<file path="src/rtl/tod_counter.sv">
// BCD time-of-day counter: prescaled tick input, read-latch snapshot and an
// optional alarm comparator built only when TOD_ALARM_EN is defined.
module tod_counter #(
   parameter int TICKS_60 = 6,
   parameter int TICKS_50 = 5
) (
   input  logic       clk,
   input  logic       rst,
   input  logic       tod_tick,
   input  logic       sel_50hz,
   input  logic       wr_en,
   input  logic       wr_alarm,
   input  logic [1:0] addr,
   input  logic [7:0] wr_data,
   input  logic       rd_en,
   output logic [7:0] rd_data,
   output logic       alarm_irq
);

   localparam int TMAX = (TICKS_60 > TICKS_50) ? TICKS_60 : TICKS_50;
   localparam int PW   = (TMAX > 1) ? $clog2(TMAX) : 1;

   typedef enum logic [1:0] {
      REG_TENTHS = 2'd0,
      REG_SEC    = 2'd1,
      REG_MIN    = 2'd2,
      REG_HOURS  = 2'd3
   } reg_sel_e;

   logic [3:0]      tenths_q, tenths_d;
   logic [6:0]      sec_q, sec_d;
   logic [6:0]      min_q, min_d;
   logic [4:0]      hr_q, hr_d;
   logic            pm_q, pm_d;
   logic [PW-1:0]   presc_q, presc_d, div_m1;
   logic            run_q, run_d;
   logic            latch_q, latch_d;
   logic [3:0][7:0] snap_q, snap_d;
   logic [3:0][7:0] live;
   logic            time_wr;

   logic [3:0] ten_inc, su_inc, mu_inc;
   logic [2:0] st_inc, mt_inc;
   logic [6:0] sec_inc, min_inc;
   logic [4:0] hr_inc;
   logic       pm_inc;
   logic       c_t, c_su, c_st, c_mu, c_mt;

   // Returns {carry, next}; a digit above max steps modulo its width without carry.
   function automatic logic [4:0] inc_digit4(input logic [3:0] d, input logic [3:0] max);
      return (d == max) ? 5'b1_0000 : {1'b0, d + 4'd1};
   endfunction

   function automatic logic [3:0] inc_digit3(input logic [2:0] d, input logic [2:0] max);
      return (d == max) ? 4'b1_000 : {1'b0, d + 3'd1};
   endfunction

   // Full one-tenth increment with the carry rippling through every field in one cycle.
   always_comb begin
      {c_t,  ten_inc} = inc_digit4(tenths_q,   4'd9);
      {c_su, su_inc}  = inc_digit4(sec_q[3:0], 4'd9);
      {c_st, st_inc}  = inc_digit3(sec_q[6:4], 3'd5);
      {c_mu, mu_inc}  = inc_digit4(min_q[3:0], 4'd9);
      {c_mt, mt_inc}  = inc_digit3(min_q[6:4], 3'd5);
      sec_inc = sec_q;
      min_inc = min_q;
      hr_inc  = hr_q;
      pm_inc  = pm_q;
      if (c_t)
         sec_inc = c_su ? {st_inc, su_inc} : {sec_q[6:4], su_inc};
      if (c_t && c_su && c_st)
         min_inc = c_mu ? {mt_inc, mu_inc} : {min_q[6:4], mu_inc};
      if (c_t && c_su && c_st && c_mu && c_mt) begin
         if (hr_q == 5'h11) begin
            hr_inc = 5'h12;
            pm_inc = ~pm_q;
         end else if (hr_q == 5'h12) begin
            hr_inc = 5'h01;
         end else if (hr_q[3:0] == 4'd9) begin
            hr_inc = {~hr_q[4], 4'd0};
         end else begin
            hr_inc = {hr_q[4], hr_q[3:0] + 4'd1};
         end
      end
   end

   assign live[0] = {4'b0000, tenths_q};
   assign live[1] = {1'b0, sec_q};
   assign live[2] = {1'b0, min_q};
   assign live[3] = {pm_q, 2'b00, hr_q};

   assign rd_data = latch_q ? snap_q[addr] : live[addr];
   assign time_wr = wr_en & ~wr_alarm;
   assign div_m1  = sel_50hz ? PW'(TICKS_50 - 1) : PW'(TICKS_60 - 1);

   always_comb begin
      // NOTE: every _d gets its current value first so no path through this block infers a latch.
      tenths_d = tenths_q;
      sec_d    = sec_q;
      min_d    = min_q;
      hr_d     = hr_q;
      pm_d     = pm_q;
      presc_d  = presc_q;
      run_d    = run_q;
      latch_d  = latch_q;
      snap_d   = snap_q;

      if (time_wr) begin
         unique case (reg_sel_e'(addr))
            REG_TENTHS: begin
               tenths_d = wr_data[3:0];
               run_d    = 1'b1;
            end
            REG_SEC:    sec_d = wr_data[6:0];
            REG_MIN:    min_d = wr_data[6:0];
            REG_HOURS: begin
               hr_d    = wr_data[4:0];
               pm_d    = wr_data[7];
               run_d   = 1'b0;
               presc_d = '0;
            end
         endcase
      end else if (tod_tick && run_q) begin
         if (presc_q >= div_m1) begin
            presc_d  = '0;
            tenths_d = ten_inc;
            sec_d    = sec_inc;
            min_d    = min_inc;
            hr_d     = hr_inc;
            pm_d     = pm_inc;
         end else begin
            presc_d = presc_q + 1'b1;
         end
      end

      // Snapshot uses the pre-edge values, i.e. exactly what is being read this cycle.
      if (rd_en) begin
         if (reg_sel_e'(addr) == REG_HOURS && !latch_q) begin
            snap_d  = live;
            latch_d = 1'b1;
         end else if (reg_sel_e'(addr) == REG_TENTHS && latch_q) begin
            latch_d = 1'b0;
         end
      end
   end

   always_ff @(posedge clk) begin
      if (rst) begin
         // NOTE: sequential state uses non-blocking assignments so every flop samples pre-edge values.
         tenths_q <= '0;
         sec_q    <= '0;
         min_q    <= '0;
         hr_q     <= 5'h01;
         pm_q     <= 1'b0;
         presc_q  <= '0;
         run_q    <= 1'b1;
         latch_q  <= 1'b0;
      end else begin
         tenths_q <= tenths_d;
         sec_q    <= sec_d;
         min_q    <= min_d;
         hr_q     <= hr_d;
         pm_q     <= pm_d;
         presc_q  <= presc_d;
         run_q    <= run_d;
         latch_q  <= latch_d;
      end
   end

   // NOTE: the snapshot bank is left unreset; it is only visible while latch_q is set, after a capture.
   always_ff @(posedge clk) begin
      snap_q <= snap_d;
   end

`ifdef TOD_ALARM_EN
   logic [3:0][7:0] alarm_q, alarm_d;
   logic            eq, eq_q, irq_q, irq_d;

   function automatic logic [7:0] reg_mask(input logic [1:0] a);
      case (a)
         2'd0:    return 8'h0F;
         2'd3:    return 8'h9F;
         default: return 8'h7F;
      endcase
   endfunction

   always_comb begin
      alarm_d = alarm_q;
      if (wr_en && wr_alarm)
         alarm_d[addr] = wr_data & reg_mask(addr);
      eq    = (alarm_q == live);
      irq_d = eq & ~eq_q;
   end

   // eq_q resets high so a match present right after reset is not reported as a new one.
   always_ff @(posedge clk) begin
      if (rst) begin
         alarm_q <= '0;
         eq_q    <= 1'b1;
         irq_q   <= 1'b0;
      end else begin
         alarm_q <= alarm_d;
         eq_q    <= eq;
         irq_q   <= irq_d;
      end
   end

   assign alarm_irq = irq_q;
`else
   assign alarm_irq = 1'b0;
`endif

endmodule

</file>
<file path="config.mk">
export PLATFORM = asap7
export DESIGN_NAME = tod_counter
export DESIGN_NICKNAME = d
export VERILOG_FILES = /design/src/rtl/tod_counter.sv
export SDC_FILE = /design/constraint.sdc
export NUM_CORES = 1
export LEC_CHECK = 0
export ABC_AREA = 1
export BUFFER_PORTS_ARGS = -buffer_cell BUFx2_ASAP7_75t_R
export CAP_MARGIN = 20
export CORE_MARGIN = 1
export CORE_UTILIZATION = 45
export CORNER = WC
export CTS_BUF_LIST = BUFx4_ASAP7_75t_R BUFx8_ASAP7_75t_R
export DETAILED_ROUTE_END_ITERATION = 12
export PLACE_DENSITY = 0.65
export SLEW_MARGIN = 40
export SYNTH_ARGS = -nofsm -noshare
export SYNTH_HDL_FRONTEND = slang
export SYNTH_SLANG_ARGS = --single-unit
export TNS_END_PERCENT = 30
</file>
<file path="constraint.sdc">
# times in ps, capacitances in fF
create_clock -name clk -period 450 [get_ports clk]
set_input_delay 45 -clock clk [delete_from_list [all_inputs] [get_ports clk]]
set_output_delay 45 -clock clk [all_outputs]
set_load 2 [all_outputs]
</file>
==> parameters.txt, run 1 <==
Parameter                              Value

Synth
  Post-Synthesis Net Count ... 462
  Cell taking the most area after synthesis ... DFFHQNx1_ASAP7_75t_R
  Portion of synthesized cell area occupied by the leading cell type ... 0.296
  Share of synthesized registers carrying an async set or reset ... 0
  Leading register cell type out of synthesis ... DFFHQNx1_ASAP7_75t_R
  Cell Area, Synth ... 52.1 µm²
  Synth Instances ... 445
  Commonest cells in the netlist ... INVx1_ASAP7_75t_R (64), AO21x1_ASAP7_75t_R (60), DFFHQNx1_ASAP7_75t_R (53)
  Mean post-synth cell area ... 0.117 µm²
  Cell types occupying the most area after synthesis ... DFFHQNx1_ASAP7_75t_R (30%), AO21x1_ASAP7_75t_R (10%), NOR2x1_ASAP7_75t_R (8.6%)
  Syn. warnings ... 1
  Fraction of the yosys area taken by sequential cells ... 0.296
  Library cell with the highest instance count after synthesis ... INVx1_ASAP7_75t_R
  Synth cell types ... 39
  Synth Register Bits ... 53

Clock network
  Post-CTS Resized ... 0
  Inserted Clock Buffers ... 5
  Clock root buffer master ... BUFx4_ASAP7_75t_R
  Max Buffers Root-to-Sink ... 2
  Number of clock sinks ... 53
  Number of H-tree branching levels ... 2
  Insertion delay to the later sink of the worst-skew pair ... 85 ps
  TritonCTS clock tree ... built
  Register clock-pin slew on the reported worst setup and hold paths ... 44 ps

STA
  Final hold vios ... 0
  Final Cycle Share ... 0.954
  RSZ-0062 raised after global routing ... no
  Setup TNS ... 0 ps
  Slew Viols, Final ... 0
  Actual transition at the worst max-transition pin ... 169 ps
  Final count of negative-setup-slack endpoints ... 0
  Worst path setup slack after routing ... 20.5 ps
  Highest Clock Rate ... 2330 MHz
  Worst clock skew ... 5.69 ps
  Worst hold-check slack ... 19.6 ps
  Min Tclk post-route ... 429 ps
  Relative slew margins ... 0.473

Global route
  Via count of the first global-routing pass ... 3478
  Total global routing track utilization ... 0.0804
  Global route total overflow ... 0
  Pin count of the biggest net entering global routing ... 50
  Gr busiest metal ... M2
  M3 track demand over resource ... 0.156
  M2 capacity usage during global routing ... 0.201
  First-pass GRT wire length ... 1.69 mm
  M4 usage in global routing ... 0.0194

Placement
  Instance area at placement ... 55.6 µm²
  Count of input and output buffers ... 24
  Dpl ws ... 13.2 ps
  # placed instances ... 545
  HPWL Detailed ... 809 µm
  Global placement routability congestion ... 0.578

Setup path
  Worst setup SP type ... flip-flop
  List of cells traversed by the critical path ... BUFx2 -> INVx1 -> AND3x1 -> AO221x1 -> OA22x2 -> BUFx2
  CP peak stage delay ... 91 ps
  Critical path data required time ... 405 ps
  Most prevalent standard cell on the critical path ... BUFx2_ASAP7_75t_R
  CP max FO ... 4
  Worst Path Class, Setup ... reg -> out
  Signal arrival time at the worst endpoint ... 384 ps
  Library cell contributing the largest single delay on the critical path ... DFFHQNx1_ASAP7_75t_R
  Type of destination of the critical path ... primary output

Power and ir drop
  Pwr dens ... 3800 mW/mm²
  Pleak ... 681 nW
  Max IR drop VDD ... 0.00255 V
  Power after layout ... 0.215 mW

Floorplan
  Core Box Area ... 113 µm²
  Placement Rows ... 39
  Y dimension of the die ... 12.8 µm
  Die footprint ... 163 µm²
  Starting density of the core ... 0.463
  Chip width ... 12.8 µm
  Number of top-level pins ... 26

Worst hold path
  Hold crit path type ... in -> reg

Route
  Vias/cell ... 6.64
  Antenna Violating Nets Remaining ... 0
  Number of remaining DRC errors ... 0
  Routed length per placed instance ... 1.87 µm
  Total number of vias ... 3686
  Drt total wl ... 1.04 mm
  DRT Pass-1 Iters ... 4
  Count of routing violations after the opening detailed-route iteration ... 34

Layout
  Layout overhead on the synthesized area ... 8.36%
  Final core area utilization ... 0.502
  Final net count ... 494
  Antenna diode instance count ... 0
  Non-filler cells, final ... 555
  Share of final-layout standard cells stronger than drive strength 1 ... 0.243
  Final Instance Area ... 56.5 µm²

Flow run
  Max capacitance violation total ... 0

Run status
  Run status ... completed
## registers in the layout (all words and copies together) (netlist names)
signal	count
snap_q	24
min_q	7
sec_q	7
hr_q	5
tenths_q	4
presc_q	3
latch_q	1
pm_q	1
run_q	1
## power breakdown
group          leakage (nW)  total [mW]  internal [mW]  switching, mW
clock network          10.0      0.0511         0.0171         0.0340
registers               140       0.119          0.116        0.00250
logic                   531      0.0450         0.0185         0.0260
## kinds of logic after synthesis
logic type,Yosys count,share of synthesized area
xor gates and xnor gates,13,0.0400
AOI/OAI and AO/OA,147,0.302
and+or+nand+nor,134,0.253
other,1,0.000839
DFF,53,0.296
buffers and inverters,97,0.108
## worst paths after layout
kind               from          to  slack [ps]  cells past startpoint
min               rd_en     latch_q          20                      4
min reg2reg     hr_q[1]     hr_q[1]          87                      1
max            sec_q[3]  rd_data[3]          21                      6
max reg2reg  presc_q[1]    sec_q[2]          38                      8
## worst max-delay path, delay by kind of cell, from the launching register on
family                 cells  cell delay, ps
and+or+nand+nor            1              24
buffers and inverters      3              96
AOI/OAI and AO/OA          2              88
DFF                        1              91
## timing repair
action / CTS / global route
setup buffers: 0 / 2
hold buffers: 1 / 0
setup endpoints to repair: 0 / 1
endpoints found under the hold margin: 1 / 0
## layout make-up
class / instances / area, µm²
Clock buffer: 5 / 0.510
Clock inverter: 2 / 0.131
Fill cell: 643 / 56.1
Inverter: 69 / 3.15
Multi-Input combinational cell: 294 / 31.0
Sequential cell: 53 / 15.5
Tap cell: 78 / 2.27
Tie cell: 1 / 0.0437
Timing Repair Buffer: 53 / 3.91
## cell usage in the layout (no fill, tap or decap), types with 5 or more instances in the layout
cell and instances:
AOI21x1_ASAP7_75t_R 29, AO221x1_ASAP7_75t_R 6, NAND3x1_ASAP7_75t_R 9, NAND2x1_ASAP7_75t_R 40, XOR2x2_ASAP7_75t_R 10, OAI21x1_ASAP7_75t_R 19, BUFx2_ASAP7_75t_R 52, BUFx4_ASAP7_75t_R 5
INVx1_ASAP7_75t_R 64, OA21x2_ASAP7_75t_R 16, OR3x1_ASAP7_75t_R 7, AND3x1_ASAP7_75t_R 9, AO21x1_ASAP7_75t_R 60, AND2x2_ASAP7_75t_R 6, DFFHQNx1_ASAP7_75t_R 53, NOR2x1_ASAP7_75t_R 51
AO22x1_ASAP7_75t_R 8
## per-layer routing
layer / routed length [µm] / up-vias
M2: 449 / 1994
M4: 81 / 20
M5: 16 / 0
M6: 0 / 0
M1: - / 1504
M7: 0 / -
M3: 491 / 168
No activity file was read; power rests on OpenSTA's default activity.
==> run 2, diff against run 1 <==
--- a/config.mk
+++ b/config.mk
@@ -14,8 +14,9 @@
 export CTS_BUF_LIST = BUFx4_ASAP7_75t_R BUFx8_ASAP7_75t_R
 export DETAILED_ROUTE_END_ITERATION = 12
 export PLACE_DENSITY = 0.65
+export REMOVE_ABC_BUFFERS = 1
 export SLEW_MARGIN = 40
 export SYNTH_ARGS = -nofsm -noshare
 export SYNTH_HDL_FRONTEND = slang
 export SYNTH_SLANG_ARGS = --single-unit
-export TNS_END_PERCENT = 30
+export TNS_END_PERCENT = 5
==> run 2 against run 1 <==
Effect of this change:
- worst hold slack got worse by 15 ps
- sequential power barely moved
- utilization barely moved
- global-route usage fell by 0.33 points
- power rose by 2.5%
- clock-buffer cell count did not move
- first-iteration DRC count rose by 85%
- routed wire length fell by 0.87%
==> parameters.txt, run 2 (synthesis gave the netlist of run 1 again) <==
Parameter                              Value

Global route
  Via count of the first global-routing pass ... 3481 (+0.086%)
  First-pass GRT wire length ... 1.63 mm (-3.5%)
  Pin count of the biggest net entering global routing ... 50 (unchanged)
  Global route total overflow ... 0 (unchanged)
  Total global routing track utilization ... 0.0771 (-0.00327)

STA
  Final hold vios ... 0 (unchanged)
  Slew Viols, Final ... 0 (unchanged)
  Worst clock skew ... 7.52 ps (+1.82 ps)
  RSZ-0062 raised after global routing ... no
  Worst hold-check slack ... 4.45 ps (-15.1 ps)
  Relative slew margins ... 0.460 (-0.0129)
  Highest Clock Rate ... 2310 MHz (-0.81%)
  Final Cycle Share ... 0.962 (+0.00775)
  Min Tclk post-route ... 433 ps (+3.49 ps)
  Final count of negative-setup-slack endpoints ... 0 (unchanged)
  Actual transition at the worst max-transition pin ... 173 ps (+4.13 ps)

Run status
  Run status ... completed

Layout
  Layout overhead on the synthesized area ... 8.33% (about the same)
  Biggest registers after layout ... snap_q (24), min_q (7), sec_q (7)
  Share of final-layout standard cells stronger than drive strength 1 ... 0.242 (-0.00159)
  Antenna diode instance count ... 0 (unchanged)
  Final net count ... 492 (-0.40%)
  Most common cell after layout, fill and taps aside ... INVx1_ASAP7_75t_R
  Flip-flop count of the largest register after layout ... 24 (unchanged)
  Most frequent cells in the layout ... INVx1_ASAP7_75t_R (64), AO21x1_ASAP7_75t_R (60), DFFHQNx1_ASAP7_75t_R (53), NOR2x1_ASAP7_75t_R (51), BUFx2_ASAP7_75t_R (50)
  Most flop-heavy register ... snap_q

Route
  DRT Pass-1 Iters ... 3 (-1)
  M3 routed WL ... 516 µm (+5.1%)
  Antenna Violating Nets Remaining ... 0 (unchanged)
  Vias/cell ... 6.57 (-1.1%)
  Drt total wl ... 1.03 mm (-0.87%)
  Wl on M2 ... 429 µm (-4.5%)
  Routed length per placed instance ... 1.86 µm (-0.69%)
  Total number of vias ... 3639 (-1.3%)
  M4 wire length ... 64 µm (-21%)
  Count of routing violations after the opening detailed-route iteration ... 63 (+85%)
  Number of remaining DRC errors ... 0 (unchanged)

Setup path
  Worst Path Class, Setup ... reg -> out
  Critical path data required time ... 405 ps (about the same)
  Most prevalent standard cell on the critical path ... BUFx2_ASAP7_75t_R
  CP max FO ... 4 (unchanged)
  Buf+Inv Stages, Crit Path ... 3 (unchanged)
  List of cells traversed by the critical path ... BUFx2 -> INVx1 -> AND3x1 -> AO221x1 -> OA22x2 -> BUFx2
  Type of destination of the critical path ... primary output
  Number of logic stages on the critical path including buffering ... 6 (unchanged)
  Signal arrival time at the worst endpoint ... 388 ps (+3 ps)
  Length in cells of the worst reg-to-reg path ... 8 (unchanged)
  Top cell family by delay on the critical path ... buffers and inverters
  Worst setup SP type ... flip-flop
  CP peak stage delay ... 91 ps (about the same)
  Library cell contributing the largest single delay on the critical path ... DFFHQNx1_ASAP7_75t_R

Power and ir drop
  Pwr dens ... 3900 mW/mm² (+2.5%)
  Pleak ... 680 nW (-0.20%)
  Max IR drop VDD ... 0.00157 V (-39%)
  Power after layout ... 0.220 mW (+2.5%)

Clock network
  TritonCTS clock tree ... built
  Register clock-pin slew on the reported worst setup and hold paths ... 48 ps (+4 ps)
  Insertion delay to the later sink of the worst-skew pair ... 87 ps (about the same)
  Clock root buffer master ... BUFx4_ASAP7_75t_R
  Number of clock sinks ... 53 (unchanged)
  Post-CTS Resized ... 0 (unchanged)
  Number of H-tree branching levels ... 2 (unchanged)
  Max Buffers Root-to-Sink ... 2 (unchanged)
  Inserted Clock Buffers ... 5 (unchanged)

Floorplan
  Number of top-level pins ... 26 (unchanged)
  Starting density of the core ... 0.463 (unchanged)
  Placement Rows ... 39 (unchanged)
  Y dimension of the die ... 12.8 µm (unchanged)
  Core Box Area ... 113 µm² (unchanged)
  Die footprint ... 163 µm² (unchanged)
  Chip width ... 12.8 µm (unchanged)

Flow run
  Max capacitance violation total ... 0 (unchanged)

Placement
  Count of input and output buffers ... 24 (unchanged)
  Global placement routability congestion ... 0.557 (-3.5%)
  HPWL Detailed ... 798 µm (-1.3%)

Worst hold path
  Hold crit path type ... in -> reg
  Worst hold path cell count ... 2 (-2)
[run 2: what timing repair did]
action	CTS	global route
hold buffers	1	0
setup buffers	0	0
hold endpoints to repair	1	0
[run 2: where the power goes]
| part | internal [mW] | leakage (nW) | switching (mW) |
|---|---|---|---|
| clock | 0.0188 | 12.5 | 0.0374 |
| sequential | 0.116 | 140 | 0.00253 |
| combinational | 0.0186 | 527 | 0.0261 |
[run 2: path summary, 6_finish.rpt]
path	startpoint	end	slack, ps
max	sec_q[3]	rd_data[3]	17
max reg2reg	presc_q[1]	sec_q[2]	38
min	rst	hr_q[3]	4
min reg2reg	hr_q[1]	hr_q[1]	87
[run 2: area by class of cell]
type,count,area (µm²)
fillers,627,56.1
repair buffers,51,3.76
multi-input cells,294,31.0
clock inverters,3,0.262
inverters,69,3.15
well taps,78,2.27
flip-flops and latches,53,15.5
tie cells,1,0.0437
clock buffers,5,0.510
[run 2: metrics by stage]
stage,setup slack [ps],util,instances,area [µm²],TNS [ps]
CTS,14.2,0.502,554,56.5,0
detailed placement,22.2,0.494,545,55.6,0
floorplan,-96.8,-,417,49.7,-2237
global placement,32.1,0.494,545,55.6,0
finish,17.1,0.502,554,56.5,0
global route,3.42,0.502,554,56.5,0
[run 2: per-layer routing]
metal  vias to the layer above  track usage  share of wire
M7                           -            0              0
M5                           0       0.0125          0.017
M6                           0            0              0
M2                        1985        0.180           0.42
M3                         135        0.165           0.50
M1                        1501            -              -
M4                          18       0.0148          0.062
[run 2: worst reg2reg max path, stage delays in order, from the launching register on]
cell and delay (ps):
DFFHQNx1_ASAP7_75t_R 110, NAND2x1_ASAP7_75t_R 41, OAI21x1_ASAP7_75t_R 27, OAI21x1_ASAP7_75t_R 42
INVx1_ASAP7_75t_R 37, NOR2x2_ASAP7_75t_R 50, INVx4_ASAP7_75t_R 26, AO21x1_ASAP7_75t_R 39
AOI21x1_ASAP7_75t_R 20
==> run 3, diff against run 2 <==
--- a/config.mk
+++ b/config.mk
@@ -6,14 +6,14 @@
 export NUM_CORES = 1
 export LEC_CHECK = 0
 export ABC_AREA = 1
-export BUFFER_PORTS_ARGS = -buffer_cell BUFx2_ASAP7_75t_R
 export CAP_MARGIN = 20
 export CORE_MARGIN = 1
 export CORE_UTILIZATION = 45
 export CORNER = WC
 export CTS_BUF_LIST = BUFx4_ASAP7_75t_R BUFx8_ASAP7_75t_R
 export DETAILED_ROUTE_END_ITERATION = 12
-export PLACE_DENSITY = 0.65
+export DONT_BUFFER_PORTS = 1
+export PLACE_DENSITY = 0.63
 export REMOVE_ABC_BUFFERS = 1
 export SLEW_MARGIN = 40
 export SYNTH_ARGS = -nofsm -noshare
==> run 3 against run 2 <==
Effect of this change:
- sequential share of layout area grew 0.73 points
- sequential cell count is the same
- critical path depth grew 2
- utilization shrank 1.3 points
- combinational power shrank 7.5%
- clock skew shrank 0.26 ps
- largest power group unchanged
==> parameters.txt, run 3 (synthesis gave the netlist of run 1 again) <==
Parameter                              Value

Flow run
  Max capacitance violation total ... 0 (unchanged)

Placement
  Global placement routability congestion ... 0.558 (+0.23%)
  Dpl ws ... 45.1 ps (+22.9 ps)
  Instance area at placement ... 54.0 µm² (-3.0%)
  Count of input and output buffers ... 0 (-100%)
  HPWL Detailed ... 806 µm (+0.98%)

Layout
  Final net count ... 470 (-4.5%)
  Most frequent cells in the layout ... INVx1_ASAP7_75t_R (64), AO21x1_ASAP7_75t_R (60), DFFHQNx1_ASAP7_75t_R (53), NOR2x1_ASAP7_75t_R (51), NAND2x1_ASAP7_75t_R (40)
  Layout overhead on the synthesized area ... 5.51%
  Biggest registers after layout ... snap_q (24), min_q (7), sec_q (7)
  Final Instance Area ... 55.0 µm² (-2.6%)
  Most common cell after layout, fill and taps aside ... INVx1_ASAP7_75t_R
  Most flop-heavy register ... snap_q
  Flip-flop count of the largest register after layout ... 24 (unchanged)
  Share of final-layout standard cells stronger than drive strength 1 ... 0.205 (-0.0368)
  Antenna diode instance count ... 0 (unchanged)

STA
  Slew Viols, Final ... 0 (unchanged)
  Relative slew margins ... 0.525 (+0.0647)
  Worst clock skew ... 7.26 ps (-0.256 ps)
  Worst path setup slack after routing ... 34.8 ps (+17.7 ps)
  Min Tclk post-route ... 415 ps (-17.7 ps)
  Final count of negative-setup-slack endpoints ... 0 (unchanged)
  Actual transition at the worst max-transition pin ... 152 ps (-20.7 ps)
  Final hold vios ... 0 (unchanged)
  Final Cycle Share ... 0.923 (-0.0393)
  Highest Clock Rate ... 2410 MHz (+4.3%)
  RSZ-0062 raised after global routing ... no

Clock network
  Number of H-tree branching levels ... 2 (unchanged)
  Inserted Clock Buffers ... 5 (unchanged)
  Quantity of hold-fixing buffers added after cts ... 3 (+2)
  TritonCTS clock tree ... built
  Register clock-pin slew on the reported worst setup and hold paths ... 46 ps (-3 ps)
  Post-CTS setup repair buffer count ... 0 (unchanged)
  Max Buffers Root-to-Sink ... 2 (unchanged)
  Insertion delay to the later sink of the worst-skew pair ... 86 ps (about the same)
  Number of clock sinks ... 53 (unchanged)
  Post-CTS Resized ... 0 (unchanged)
  Clock root buffer master ... BUFx4_ASAP7_75t_R

Setup path
  Type of destination of the critical path ... flip-flop
  Signal arrival time at the worst endpoint ... 478 ps (+90 ps)
  Critical Path Start ... presc_q[1]
  Reg-to-Reg Start ... presc_q[1]
  CP max FO ... 9 (+5)
  Critical path data required time ... 512 ps (+107 ps)
  Length in cells of the worst reg-to-reg path ... 8 (unchanged)
  Worst setup SP type ... flip-flop
  Worst Path Class, Setup ... reg -> reg

Floorplan
  Number of top-level pins ... 26 (unchanged)
  Placement Rows ... 39 (unchanged)
  Starting density of the core ... 0.463 (unchanged)
  Core Box Area ... 113 µm² (unchanged)
  Y dimension of the die ... 12.8 µm (unchanged)
  Die footprint ... 163 µm² (unchanged)
  Chip width ... 12.8 µm (unchanged)

Global route
  Via count of the first global-routing pass ... 3333 (-4.3%)
  Total global routing track utilization ... 0.0775 (+0.000417)
  Global route total overflow ... 0 (unchanged)
  First-pass GRT wire length ... 1.62 mm (-0.74%)
  Pin count of the biggest net entering global routing ... 28 (-44%)

Route
  Count of routing violations after the opening detailed-route iteration ... 59 (-6.3%)
  Number of remaining DRC errors ... 0 (unchanged)
  Routed length per placed instance ... 1.94 µm (+4.4%)
  Drt total wl ... 1.03 mm (+0.29%)
  DRT Pass-1 Iters ... 4 (+1)
  Total number of vias ... 3563 (-2.1%)
  Vias/cell ... 6.70 (+2.0%)
  Antenna Violating Nets Remaining ... 0 (unchanged)

Power and ir drop
  Pleak ... 657 nW (-3.3%)
  Max IR drop VDD ... 0.00164 V (+4.6%)
  Pwr dens ... 3950 mW/mm² (+1.5%)

Worst hold path
  Hold crit path type ... in -> reg
  Worst hold path cell count ... 4 (+2)
  Hold path start ... wr_data[4]

Run status
  Run status ... completed
## run 3: cell count changes in the layout (fill, tap and decap cells not counted)
cell	previous run	this run
BUFx2_ASAP7_75t_R	50	26
BUFx3_ASAP7_75t_R	0	1
BUFx4_ASAP7_75t_R	5	6
BUFx5_ASAP7_75t_R	1	0
BUFx6f_ASAP7_75t_R	0	2
INVx2_ASAP7_75t_R	3	2
INVx3_ASAP7_75t_R	2	3
INVx5_ASAP7_75t_R	2	1
## run 3: worst max-delay path, cell delays in order (launching register included)
cell and delay (ps):
DFFHQNx1_ASAP7_75t_R 111, NAND2x1_ASAP7_75t_R 41, OAI21x1_ASAP7_75t_R 27, OAI21x1_ASAP7_75t_R 43, INVx1_ASAP7_75t_R 37, NOR2x2_ASAP7_75t_R 49, INVx4_ASAP7_75t_R 25, AO21x1_ASAP7_75t_R 39
AOI21x1_ASAP7_75t_R 19
## run 3: per-layer routing
layer	wire (µm)	GRT usage	vias up
M7	0	0	-
M6	0	0	0
M5	22	0.0153	0
M4	65	0.0175	19
M3	496	0.156	153
M2	447	0.188	1934
M1	-	-	1457
## run 3: through the flow
stage / TNS, ps / hold WS (ps) / total power, mW / utilization / instances
final: 0 / 0.241 / 0.217 / 0.489 / 532
after global placement: 0 / 39.6 / 0.163 / 0.480 / 521
after floorplan: -2237 / 36.3 / 0.157 / - / 417
after global routing: 0 / 0.418 / 0.224 / 0.489 / 532
after detailed placement: 0 / 40.5 / 0.164 / 0.480 / 521
after CTS: 0 / 1.93 / 0.219 / 0.488 / 532
## run 3: final timing paths
kind / end / slack, ps
worst min-delay path: hr_q[4] / 0.2
worst max register to register: sec_q[0] / 35
worst min register to register: hr_q[1] / 88
worst max-delay path: sec_q[0] / 35
## run 3: cell type report
cell class / instances / area [µm²]
fillers: 634 / 57.6
multi-input cells: 294 / 31.0
flip-flops and latches: 53 / 15.5
inverters: 69 / 3.15
repair buffers: 29 / 2.27
well taps: 78 / 2.27
clock buffers: 6 / 0.612
clock inverters: 2 / 0.175
tie cells: 1 / 0.0437
## run 3: power breakdown
group | leakage (nW) | internal (mW) | switching (mW)
registers | 140 | 0.116 | 0.00255
logic | 505 | 0.0169 | 0.0245
clock network | 12.7 | 0.0209 | 0.0360
total | 657 | 0.154 | 0.0630
